<file path="src/rtl/sr_latch_sequencer.sv">
// Sequences set/clear pulses onto an external SR latch, waits for it to settle,
// then verifies the synchronized Q/QB readback and acknowledges the operation.
// State table: IDLE = wait for a pending request | PULSE = drive S or R |
//              SETTLE = drives low, latch settling | CHECK = compare readback, ack
module sr_latch_sequencer #(
  parameter int PULSE_W  = 4,
  parameter int SETTLE_W = 3
) (
  input  logic clk,
  input  logic rst,
  input  logic set_req,
  input  logic clr_req,
  input  logic err_clr,
  input  logic latch_q,
  input  logic latch_qb,
  output logic latch_s,
  output logic latch_r,
  output logic set_ack,
  output logic clr_ack,
  output logic busy,
  output logic state_q,
  output logic err
);

  typedef enum logic [1:0] {
    ST_IDLE   = 2'd0,
    ST_PULSE  = 2'd1,
    ST_SETTLE = 2'd2,
    ST_CHECK  = 2'd3
  } state_t;

  localparam logic [3:0] PULSE_LOAD  = 4'(PULSE_W - 1);
  localparam logic [3:0] SETTLE_LOAD = 4'(SETTLE_W - 1);

  state_t     r_state;
  state_t     w_state_nxt;
  logic [3:0] r_cnt;
  logic [3:0] w_cnt_nxt;
  logic       r_q_s1;
  logic       r_q_s2;
  logic       r_qb_s1;
  logic       r_qb_s2;
  logic       r_pend_set;
  logic       r_pend_clr;
  // r_op_set doubles as the round-robin pointer: it holds the most recent grant.
  logic       r_op_set;
  logic       w_op_set_nxt;
  logic       w_grant;
  logic       w_grant_set;
  logic       w_check;
  logic       w_match;
  logic       w_pend_set_nxt;
  logic       w_pend_clr_nxt;
  logic       w_err_nxt;
  logic       w_state_q_nxt;

  always_comb begin
    w_state_nxt  = r_state;
    w_cnt_nxt    = r_cnt;
    w_grant      = 1'b0;
    w_grant_set  = 1'b0;
    w_op_set_nxt = r_op_set;
    case (r_state)
      ST_IDLE: begin
        if (r_pend_set || r_pend_clr) begin
          w_grant      = 1'b1;
          w_grant_set  = (r_pend_set && r_pend_clr) ? ~r_op_set : r_pend_set;
          w_op_set_nxt = w_grant_set;
          w_state_nxt  = ST_PULSE;
          w_cnt_nxt    = PULSE_LOAD;
        end
      end
      ST_PULSE: begin
        if (r_cnt == 4'd0) begin
          w_state_nxt = ST_SETTLE;
          w_cnt_nxt   = SETTLE_LOAD;
        end else begin
          w_cnt_nxt = r_cnt - 4'd1;
        end
      end
      ST_SETTLE: begin
        if (r_cnt == 4'd0) begin
          w_state_nxt = ST_CHECK;
        end else begin
          w_cnt_nxt = r_cnt - 4'd1;
        end
      end
      ST_CHECK: w_state_nxt = ST_IDLE;
      default:  w_state_nxt = ST_IDLE;
    endcase
  end

  // A q==qb readback never matches either expected pattern.
  assign w_check        = (r_state == ST_CHECK);
  assign w_match        = r_op_set ? (r_q_s2 & ~r_qb_s2) : (~r_q_s2 & r_qb_s2);
  assign w_err_nxt      = (w_check & ~w_match) | (err & ~err_clr);
  assign w_state_q_nxt  = (w_check & w_match) ? r_op_set : state_q;
  assign w_pend_set_nxt = (r_pend_set & ~(w_grant & w_grant_set)) | set_req;
  assign w_pend_clr_nxt = (r_pend_clr & ~(w_grant & ~w_grant_set)) | clr_req;

  always_ff @(posedge clk) begin
    if (rst) begin
      r_state    <= ST_IDLE;
      r_cnt      <= 4'd0;
      r_q_s1     <= 1'b0;
      r_q_s2     <= 1'b0;
      r_qb_s1    <= 1'b0;
      r_qb_s2    <= 1'b0;
      r_pend_set <= 1'b0;
      r_pend_clr <= 1'b0;
      r_op_set   <= 1'b0;
      latch_s    <= 1'b0;
      latch_r    <= 1'b0;
      set_ack    <= 1'b0;
      clr_ack    <= 1'b0;
      busy       <= 1'b0;
      state_q    <= 1'b0;
      err        <= 1'b0;
    end else begin
      r_state    <= w_state_nxt;
      r_cnt      <= w_cnt_nxt;
      r_q_s1     <= latch_q;
      r_q_s2     <= r_q_s1;
      r_qb_s1    <= latch_qb;
      r_qb_s2    <= r_qb_s1;
      r_pend_set <= w_pend_set_nxt;
      r_pend_clr <= w_pend_clr_nxt;
      r_op_set   <= w_op_set_nxt;
      latch_s    <= (w_state_nxt == ST_PULSE) &  w_op_set_nxt;
      latch_r    <= (w_state_nxt == ST_PULSE) & ~w_op_set_nxt;
      set_ack    <= (w_state_nxt == ST_CHECK) &  w_op_set_nxt;
      clr_ack    <= (w_state_nxt == ST_CHECK) & ~w_op_set_nxt;
      busy       <= (w_state_nxt != ST_IDLE);
      state_q    <= w_state_q_nxt;
      err        <= w_err_nxt;
    end
  end

endmodule

</file>
<file path="config.mk">
export PLATFORM = asap7
export DESIGN_NAME = sr_latch_sequencer
export DESIGN_NICKNAME = d
export VERILOG_FILES = /design/src/rtl/sr_latch_sequencer.sv
export SDC_FILE = /design/constraint.sdc
export NUM_CORES = 1
export LEC_CHECK = 0
export ABC_AREA = 0
export BUFFER_PORTS_ARGS = -buffer_cell BUFx3_ASAP7_75t_R
export CAP_MARGIN = 20
export CORE_UTILIZATION = 40
export CORNER = BC
export DETAILED_ROUTE_END_ITERATION = 8
export PLACE_DENSITY = 0.67
export SYNTH_ARGS = -nofsm -noshare
export SYNTH_HDL_FRONTEND = slang
export SYNTH_SLANG_ARGS = --single-unit
</file>
<file path="constraint.sdc">
# times in ps, capacitances in fF
create_clock -name clk -period 446 [get_ports clk]
set_input_delay 111.5 -clock clk [delete_from_list [all_inputs] [get_ports clk]]
set_output_delay 111.5 -clock clk [all_outputs]
set_load 2 [all_outputs]
</file>
==> results of run 1 <==
-- where the power goes --
| part | total [mW] | switching [mW] | internal, mW |
|---|---|---|---|
| Clock | 0.0283 | 0.0191 | 0.00923 |
| Sequential | 0.0983 | 0.0137 | 0.0846 |
| Combinational | 0.0709 | 0.0332 | 0.0377 |
| Total | 0.198 | 0.0661 | 0.131 |
-- area by class of cell --
class | count | area, um^2 | area share
Multi-Input combinational cell | 54 | 5.424 | 0.3724
Clock buffer | 3 | 0.2187 | 0.01502
Sequential cell | 20 | 5.832 | 0.4004
Tap cell | 40 | 1.166 | 0.08008
Timing Repair Buffer | 13 | 1.137 | 0.07808
Inverter | 18 | 0.7873 | 0.05405
-- layer usage --
layer | wire length (um) | vias up
M7 | 0 | -
M6 | 0 | 0
M5 | 9 | 0
M4 | 15 | 10
M3 | 76 | 40
M2 | 69 | 410
M1 | - | 342
-- stage by stage --
stage	util	cell area [um^2]	hold WS (ps)
6_report	0.4850	14.57	33.44
5_1_grt	0.4850	14.57	35.21
4_1_cts	0.4850	14.57	33.54
3_5_place_dp	0.4777	14.35	32.99
3_3_place_gp	0.4777	14.35	32.95
2_1_floorplan	-	12.50	32.83
-- worst max-delay path by stage --
stage                       endpoint  slack, ps  cells past startpoint
after CTS                        err        239                      2
final                            err        240                      2
after detailed placement    r_cnt[1]        222                      4
after floorplan           r_state[1]        232                      5
after global placement      r_cnt[1]        224                      4
after global routing             err        236                      2
-- placed cells by master (no fill, tap or decap) --
master and n:
AOI21x1 1, NOR2x1 12, AOI221x1 1, OR5x1 1
BUFx3 13, BUFx2 3, AND3x1 5, OR4x1 2
AND4x1 2, AO21x1 2, XOR2x2 1, AND3x2 1
AND5x1 1, AO32x1 1, INVx1 18, AO21x2 1
AND2x2 4, NAND2x1 3, OA21x2 5, DFFHQNx1 20
OR4x2 1, OR2x2 2, OA211x2 7, OR3x1 1
-- critical path: stages (launching register included) --
cell and delay (ps):
DFFHQNx1 41, INVx1 7, BUFx3 14
-- flip-flops by register name, indices dropped and copies added (netlist names) --
signal / flops
state_q: 1
r_pend_clr: 1
err: 1
busy: 1
latch_s: 1
r_state: 2
r_q_s1: 1
latch_r: 1
r_pend_set: 1
r_qb_s2: 1
r_q_s2: 1
r_cnt: 4
r_qb_s1: 1
set_ack: 1
r_op_set: 1
clr_ack: 1
-- cell families (layout without fill, tap and decap cells) --
group           Yosys count  count (layout)  share of synthesized area
flops                    20              20                     0.4667
simple gates             35              35                     0.2579
buf+inv                  23              34                    0.09918
xor+xnor                  1               1                    0.01284
compound gates           18              18                     0.1634
==> metrics.md, run 1 <==
| Metric | Value |
|---|---|
| Final setup fails | 0 |
| Setup bufs post-CTS | 0 |
| Ys Warns | 1 |
| Placed insts | around 150 |
| Critical R2R Launch | r_state[1] |
| Ys flop type | DFFHQNx1 |
| Antenna-violating nets left | 0 |
| Flops & latches, synth | 20 |
| Clock slew at reported path FFs | approximately 22 ps |
| RSZ-0062 raised after global routing | no |
| Die W | 7.589 um |
| Synth Area per Inst | 0.1288 um^2 |
| Setup slack, reg-to-reg | ~270 ps |
| Setup TNS | 0 ps |
| Largest net degree at the start of global routing | 14 |
| Drt wl/cell | 1.142 um |
| Final nets | ~120 |
| Vias in the first global route | 746 |
| # rows | 20 |
| Max Cap Viol | 0 |
| FF-to-FF End | r_cnt[2] |
| Num CTS Buffers | 3 |
| Post-synth top area cell | DFFHQNx1 |
| CTS-repair resized insts | 0 |
| Async SR Flop Fraction | 0 |
| Die ar. | 57.59 um^2 |
| Slew Limit Fails | 0 |
| Start point of the critical path | err |
| Core Area | between 30 and 40 um^2 |
| Min-Delay Path Class | reg2reg |
| N_diodes | 0 |
| Critical Path Source Type | register |
| Synth cell types | 25 |
| Leak | approximately 8.6 nW |
| Starting DRT DRC Count | 25 |
| GR Layer Usage M2 | 0.08387 |
| Most frequent cell after synthesis | DFFHQNx1 |
| First-pass GRT wire length | 293 um |
| Via/cell ratio | 5.419 |
| CTS tree | built |
| Post-Syn Area | 12.50 um^2 |
| Slew HR | 0.7827 |
| Sequential element share of the synthesized area | 0.4667 |
| Dpl ws | 221.9 ps |
| Syn nets | 104 |
| Top post-synthesis cells by area | DFFHQNx1 47%, NOR2x1 8.4%, OA211x2 6.5% |
| Post-synth top cells | 20 x DFFHQNx1, 18 x INVx1, 12 x NOR2x1 |
| Clock Skew | 2.441 ps |
| R2R depth | 4 |
| Drt drc | 0 |
| Initial Utilization | 0.4160 |
| H-tree levels | 1 |
| Crit path max fanout | 2 |
| Worst Hold Launch | r_q_s1 |
| Hold path depth | 1 |
| I/O Buffers | 13 |
| DR pass1 iterations | 2 |
| Clock Sinks | 20 |
| CP endpoint kind | output port |
| Root Driver | BUFx2 |
| Worst VDD drop | 4.284 mV |
| Fin crit share | 0.4624 |
| Non-filler instance count after layout | 148 |
| I/O pin total | 14 |
| Status | completed |
| Max Freq | a little under 5000 MHz |
| Clock Tree Buf Depth | 2 |
| Synth-to-layout area growth | 16.57% |
| Global routing usage on M3 | 0.07220 |
| Min Clock Period, post-route | 206.2 ps |
| Vias | approximately 800 |
| Hold Path End | r_q_s2 |
| Worst-margin pin slew | 69.55 ps |
| Synthesized instance count | between 90 and 100 |
| Gr ovfl total | 0 |
| Detailed Place HPWL | 129.6 um |
| Worst Path Required | around 330 ps |
| Setup Crit Path Kind | reg2out |
| Gr usage total | 0.03874 |
| WP data arrival | 95 ps |
| PwrDens | 13560 nW/um^2 |
| Fillers | 155 |
| Die Y-Extent | 7.589 um |
| M4 usage | 0.009979 |
| Overall power | 197.5 uW |
| Post-synth top area share | 0.4667 |
| # hold bufs at CTS | 0 |
| Gpl congestion | 0.4736 |
| Final Hold Vio Count | 0 |
| Skew-Pair Late Insertion Delay | 33 ps |
| GR peak layer | M2 |
| Share of cells above drive strength 1 | 0.3519 |
| Final worst slack | roughly 240 ps |
| Final wirelength | 169 um |
Note: power is estimated with default switching activity, not from simulation.
==> run 2, diff against run 1 <==
- ABC_AREA: 0 -> 1
- clock period: 446 -> 200 ps (I/O delays scaled with it)
==> metrics.md, run 2 <==
| Metric | Value |
|---|---|
| Status | completed |
| Initial Utilization | 0.4142 |
| Fraction of the mapped netlist area in simple logic gates | 0.2495 |
| # hold bufs at CTS | 0 |
| Final Instance Area | approximately 16 um^2 |
| Antenna-violating nets left | 0 |
| Post-synth top area cell | DFFHQNx1 |
| Share of total power in the clock network | 0.154 |
| Starting DRT DRC Count | 1 |
| N_diodes | 0 |
| Synth cell types | 22 |
| Via/cell ratio | 4.711 |
| I/O Buffers | 13 |
| Area after DPL | 15.72 um^2 |
| Post-Syn Area | 13.44 um^2 |
| Async SR Flop Fraction | 0 |
| Ys flop type | DFFHQNx1 |
| Synth-to-layout area growth | 18.54% |
| Clock Tree Buf Depth | 2 |
| Critical R2R Launch | r_state[0] |
| Synth Area per Inst | 0.1318 um^2 |
| XOR/XNOR Fraction of Synth Area | 0.03579 |
| Max reg flops | 4 |
| Gr ovfl total | 0 |
| H-tree levels | 1 |
| Flops & latches, synth | 20 |
| WP data arrival | 181 ps |
| Min Clock Period, post-route | 154.2 ps |
| Switching pwr | ~150 uW |
| Adder-cell share of the synthesized area | 0 |
| CP endpoint kind | register |
| I/O pin total | 14 |
| Worst Hold Launch | latch_qb |
| Logic pwr share | 0.368 |
| Sequential element share of the synthesized area | 0.4338 |
| Top post-synthesis cells by area | DFFHQNx1 43%, OAI21x1 7.8%, INVx1 5.9% |
| Leak | ~9.5 nW |
| Worst VDD drop | 10.49 mV |
| Fillers | 172 |
| Ys Warns | 1 |
| Num CTS Buffers | 3 |
| Gr usage total | 0.03886 |
| Setup Crit Path Kind | reg2reg |
| First-pass GRT wire length | about 290 um |
| Compound-gate portion of the synthesized area | 0.2017 |
| PwrDens | approximately 26000 nW/um^2 |
| Slew HR | 0.8326 |
| Dpl ws | 42.86 ps |
| Worst Path Required | 226 ps |
| Post-synth top cells | 20 x DFFHQNx1, 18 x INVx1, 9 x NOR2x1, 9 x OAI21x1, 8 x NAND2x1 |
| Drt wl/cell | 1.019 um |
| Die ar. | 60.79 um^2 |
| Start point of the critical path | r_state[0] |
| Min-Delay Path Class | in2reg |
| Final worst slack | 45.82 ps |
| Largest net degree at the start of global routing | 11 |
| Final Hold Vio Count | 0 |
| Commonest non-fill, non-tap cell in the layout | DFFHQNx1 |
| Critical Path Source Type | register |
| Largest family of logic cells by synthesized area | simple AND/OR/NAND/NOR gates |
| Setup bufs post-CTS | 0 |
| Vias | 749 |
| Setup TNS | 0 ps |
| Fin crit share | 0.7709 |
| DR pass1 iterations | 2 |
| Die Y-Extent | 7.797 um |
| Post-synth top area share | 0.4338 |
| Core Area | 32.46 um^2 |
| Most frequent cells in the layout | 20 x DFFHQNx1, 18 x INVx1, 13 x BUFx3 |
| Root Driver | BUFx2 |
| Final nets | 126 |
| Int Pwr | around 260 uW |
| Drt drc | 0 |
| CTS-repair resized insts | 0 |
| Share of cells above drive strength 1 | 0.3590 |
| # rows | 21 |
| Flop pwr share | 0.478 |
| Biggest regs | r_cnt x4, r_state x2 |
| Most frequent cell after synthesis | DFFHQNx1 |
| Max Cap Viol | 0 |
| Clock slew at reported path FFs | 23 ps |
| Skew-Pair Late Insertion Delay | 33 ps |
| Syn nets | 109 |
| RSZ-0062 raised after global routing | no |
| Clock Skew | approximately 2.3 ps |
| CTS tree | built |
| Die W | ~8 um |
| Max Freq | 6486 MHz |
| Detailed Place HPWL | 137.7 um |
| Final setup fails | 0 |
| Worst-margin pin slew | roughly 54 ps |
| Largest register by flop count | r_cnt |
| Switching share of power | 0.3583 |
| Vias in the first global route | 777 |
| Crit path max fanout | 5 |
| Final wirelength | 162 um |
| Clock Sinks | 20 |
| Gpl congestion | around 0.46 |
| Synthesized instance count | 102 |
| Slew Limit Fails | 0 |
-- run 2: cell types whose count changed in the layout (fill, tap and decap cells not counted), sizes merged, moves of 2 or more --
cell / previous run / this run
AOI21: 1 / 5
AND2: 4 / 7
NAND2: 3 / 11
OAI21: 0 / 9
AND4: 2 / 0
XOR2: 1 / 3
OA211: 7 / 1
AND3: 6 / 1
INV: 18 / 21
OR4: 3 / 1
-- run 2: worst max-delay path, cell delays in order (launching register included) --
cell and delay (ps):
DFFHQNx1 60, NAND2x2 20, INVx1 11, AND2x2 19, OAI21x1 19, AND2x2 18
-- run 2: area by class of cell --
| type | instances | area (um^2) | area share |
|---|---|---|---|
| sequential | 20 | 5.832 | 0.3660 |
| tap | 42 | 1.225 | 0.07685 |
| multi-input combinational | 60 | 6.546 | 0.4108 |
| timing repair buffer | 13 | 1.137 | 0.07136 |
| inverter | 21 | 0.9769 | 0.06130 |
| clock buffer | 3 | 0.2187 | 0.01372 |
-- run 2: stage by stage --
step                hold WS, ps  power, mW  utilization  instances
finish                    24.99     0.4121       0.4910        159
global route              22.78     0.4282       0.4910        159
CTS                       24.04     0.4173       0.4910        159
detailed placement        33.30     0.3566       0.4843        156
global placement          32.84     0.3551       0.4843        156
floorplan                 32.74     0.3370            -        102
-- run 2: logic make-up (layout without fill, tap and decap cells) --
group                  after synthesis  after routing
AO/OA/AOI/OAI                       24             24
AND/OR/NAND/NOR                     33             33
XOR/XNOR                             3              3
buffers and inverters               22             37
flip-flops                          20             20
-- run 2: metal layers --
layer  routed length [um]  part of all wire  global-route usage  up-vias
M7                      0                 0                   0        -
M6                      0                 0                   0        0
M5                      4             0.025             0.01599        0
M4                     12             0.074             0.01821        8
M3                     76              0.47             0.07495       20
M2                     69              0.43             0.08212      377
M1                      -                 -                   -      344
-- run 2: worst paths after layout --
kind	endpoint	slack, ps	cells past startpoint
hold reg to reg	r_qb_s2	34	1
setup reg to reg	set_ack	46	5
hold / removal	r_qb_s1	25	2
setup / recovery	set_ack	46	5
-- run 2: power groups by stage --
stage	combinational, mW	sequential, mW	clock [mW]
floorplan	0.135	0.202	0
global placement	0.152	0.203	0
detailed placement	0.153	0.204	0
CTS	0.153	0.198	0.0665
global route	0.160	0.199	0.0697
finish	0.152	0.197	0.0633
==> run 3, diff against run 2 <==
- PLACE_DENSITY: 0.67 -> 0.69
- clock period: 200 -> 140 ps (I/O delays scaled with it)
==> metrics.md, run 3 (same netlist as run 2, synthesis figures left out) <==
| Metric | Value |
|---|---|
| Status | complete, but fails checks |
| Failing checks | negative setup slack |
| Fin crit share | 1.007 |
| Min-Delay Path Class | in2reg |
| Crit path max fanout | 4 |
| Gr usage total | 0.04394 |
| Critical Path, Cell by Cell | OR2x6 > OAI21x1 > BUFx3 > OAI21x1 > AOI21x1 |
| Root Driver | BUFx2 |
| CP max-delay cell | DFFHQNx2 |
| Detailed Place HPWL | 151.8 um |
| First-pass GRT wire length | 328 um |
| Final wirelength | 181 um |
| Final Instance Area | around 17 um^2 |
| Worst Path Required | 164 ps |
| WP data arrival | 165 ps |
| Slew HR | 0.8810 |
| Setup TNS | -1.346 ps |
| Worst VDD drop | 17.41 mV |
| Max reg flops | 4 |
| Clock Tree Buf Depth | 2 |
| # rows | 21 |
| Slew Limit Fails | 0 |
| CP endpoint kind | register |
| H-tree levels | 1 |
| Gr ovfl total | 0 |
| Drt drc | 0 |
| Setup Crit Path Kind | reg2reg |
| Share of cells above drive strength 1 | 0.4409 |
| PwrDens | 37750 nW/um^2 |
| Final Hold Vio Count | 0 |
| Skew-Pair Late Insertion Delay | 34 ps |
| Critical Path Max Stage Delay | 58 ps |
| DR pass1 iterations | 2 |
| Clock slew at reported path FFs | 25 ps |
| Via/cell ratio | 4.834 |
| Die ar. | just over 60 um^2 |
| Largest register by flop count | r_cnt |
| I/O Buffers | 13 |
| Die W | just under 8 um |
| Critical Path Source Type | register |
| Worst path top cell family by delay | flip-flops |
| Clock Skew | 3.003 ps |
| RSZ-0062 raised after global routing | yes |
| Max Freq | 7092 MHz |
| Crit path buf inv count | 1 |
| N_diodes | 0 |
| Biggest regs | r_cnt x4, r_state x2 |
| Worst path most repeated cell | OAI21x1 |
| Initial Utilization | 0.4142 |
| Synth-to-layout area growth | 27.00% |
| Num CTS Buffers | 3 |
| CTS tree | built |
| Vias | 817 |
| I/O pin total | 14 |
| Area after DPL | around 16 um^2 |
| Final nets | around 140 |
| Worst-margin pin slew | 38.09 ps |
| Final worst slack | -1.004 ps |
| Clock Sinks | 20 |
| Gpl congestion | 0.4585 |
| Final Util | 0.5261 |
| Antenna-violating nets left | 0 |
| Commonest non-fill, non-tap cell in the layout | BUFx3 |
| Leak | 10.89 nW |
| Largest net degree at the start of global routing | 12 |
| Dpl ws | -5.533 ps |
| Final setup fails | 3 |
| Hold_ws | about 10 ps |
| Most frequent cells in the layout | 20 x BUFx3, 18 x DFFHQNx1, 17 x INVx1 |
| Max Cap Viol | 0 |
| Drt wl/cell | 1.071 um |
| Die Y-Extent | 7.797 um |
| Vias in the first global route | 854 |
| # hold bufs at CTS | 0 |
| Min Clock Period, post-route | 141.0 ps |
| Core Area | 32.46 um^2 |
| Starting DRT DRC Count | 40 |
[run 3: per-stage QoR]
stage / total power, mW / cells
2_1_floorplan: 0.4831 / 102
3_3_place_gp: 0.5358 / 164
3_5_place_dp: 0.5385 / 164
4_1_cts: 0.6448 / 169
5_1_grt: 0.6670 / 169
6_report: 0.6445 / 169
[run 3: power breakdown]
group          internal (mW)  leakage (nW)  total (mW)  switching [mW]
logic                  0.125          7.40       0.262           0.137
registers              0.254          3.32       0.280          0.0258
clock network         0.0383         0.174       0.102          0.0638
total                  0.418          10.9       0.644           0.227
[run 3: final cells by class]
cell class,instances,area (um^2)
Sequential cell,20,5.861
Inverter,21,0.9914
Tap cell,42,1.225
Fill cell,178,15.38
Multi-Input combinational cell,60,6.663
Clock buffer,4,0.2916
Timing Repair Buffer,22,2.041
[run 3: routing by layer]
metal	GRT usage	vias up	wire length, um
M1	-	363	-
M2	0.08794	413	74
M3	0.08672	30	86
M4	0.01541	11	11
M5	0.02616	0	9
M6	0	0	0
M7	0	-	0
[run 3: repair_timing]
item / CTS / global route
setup endpoints to repair: 6 / 9
pin swaps: 4 / 5
gates resized for setup: 2 / 3
setup buffers: 1 / 0
[run 3: path summary, 6_finish.rpt]
kind              startpoint        to  slack [ps]  cells after the start
hold / removal       latch_q    r_q_s1          10                      2
hold reg to reg      r_qb_s1   r_qb_s2          34                      1
setup / recovery  r_state[0]  r_cnt[2]          -1                      5
setup reg to reg  r_state[0]  r_cnt[2]          -1                      5
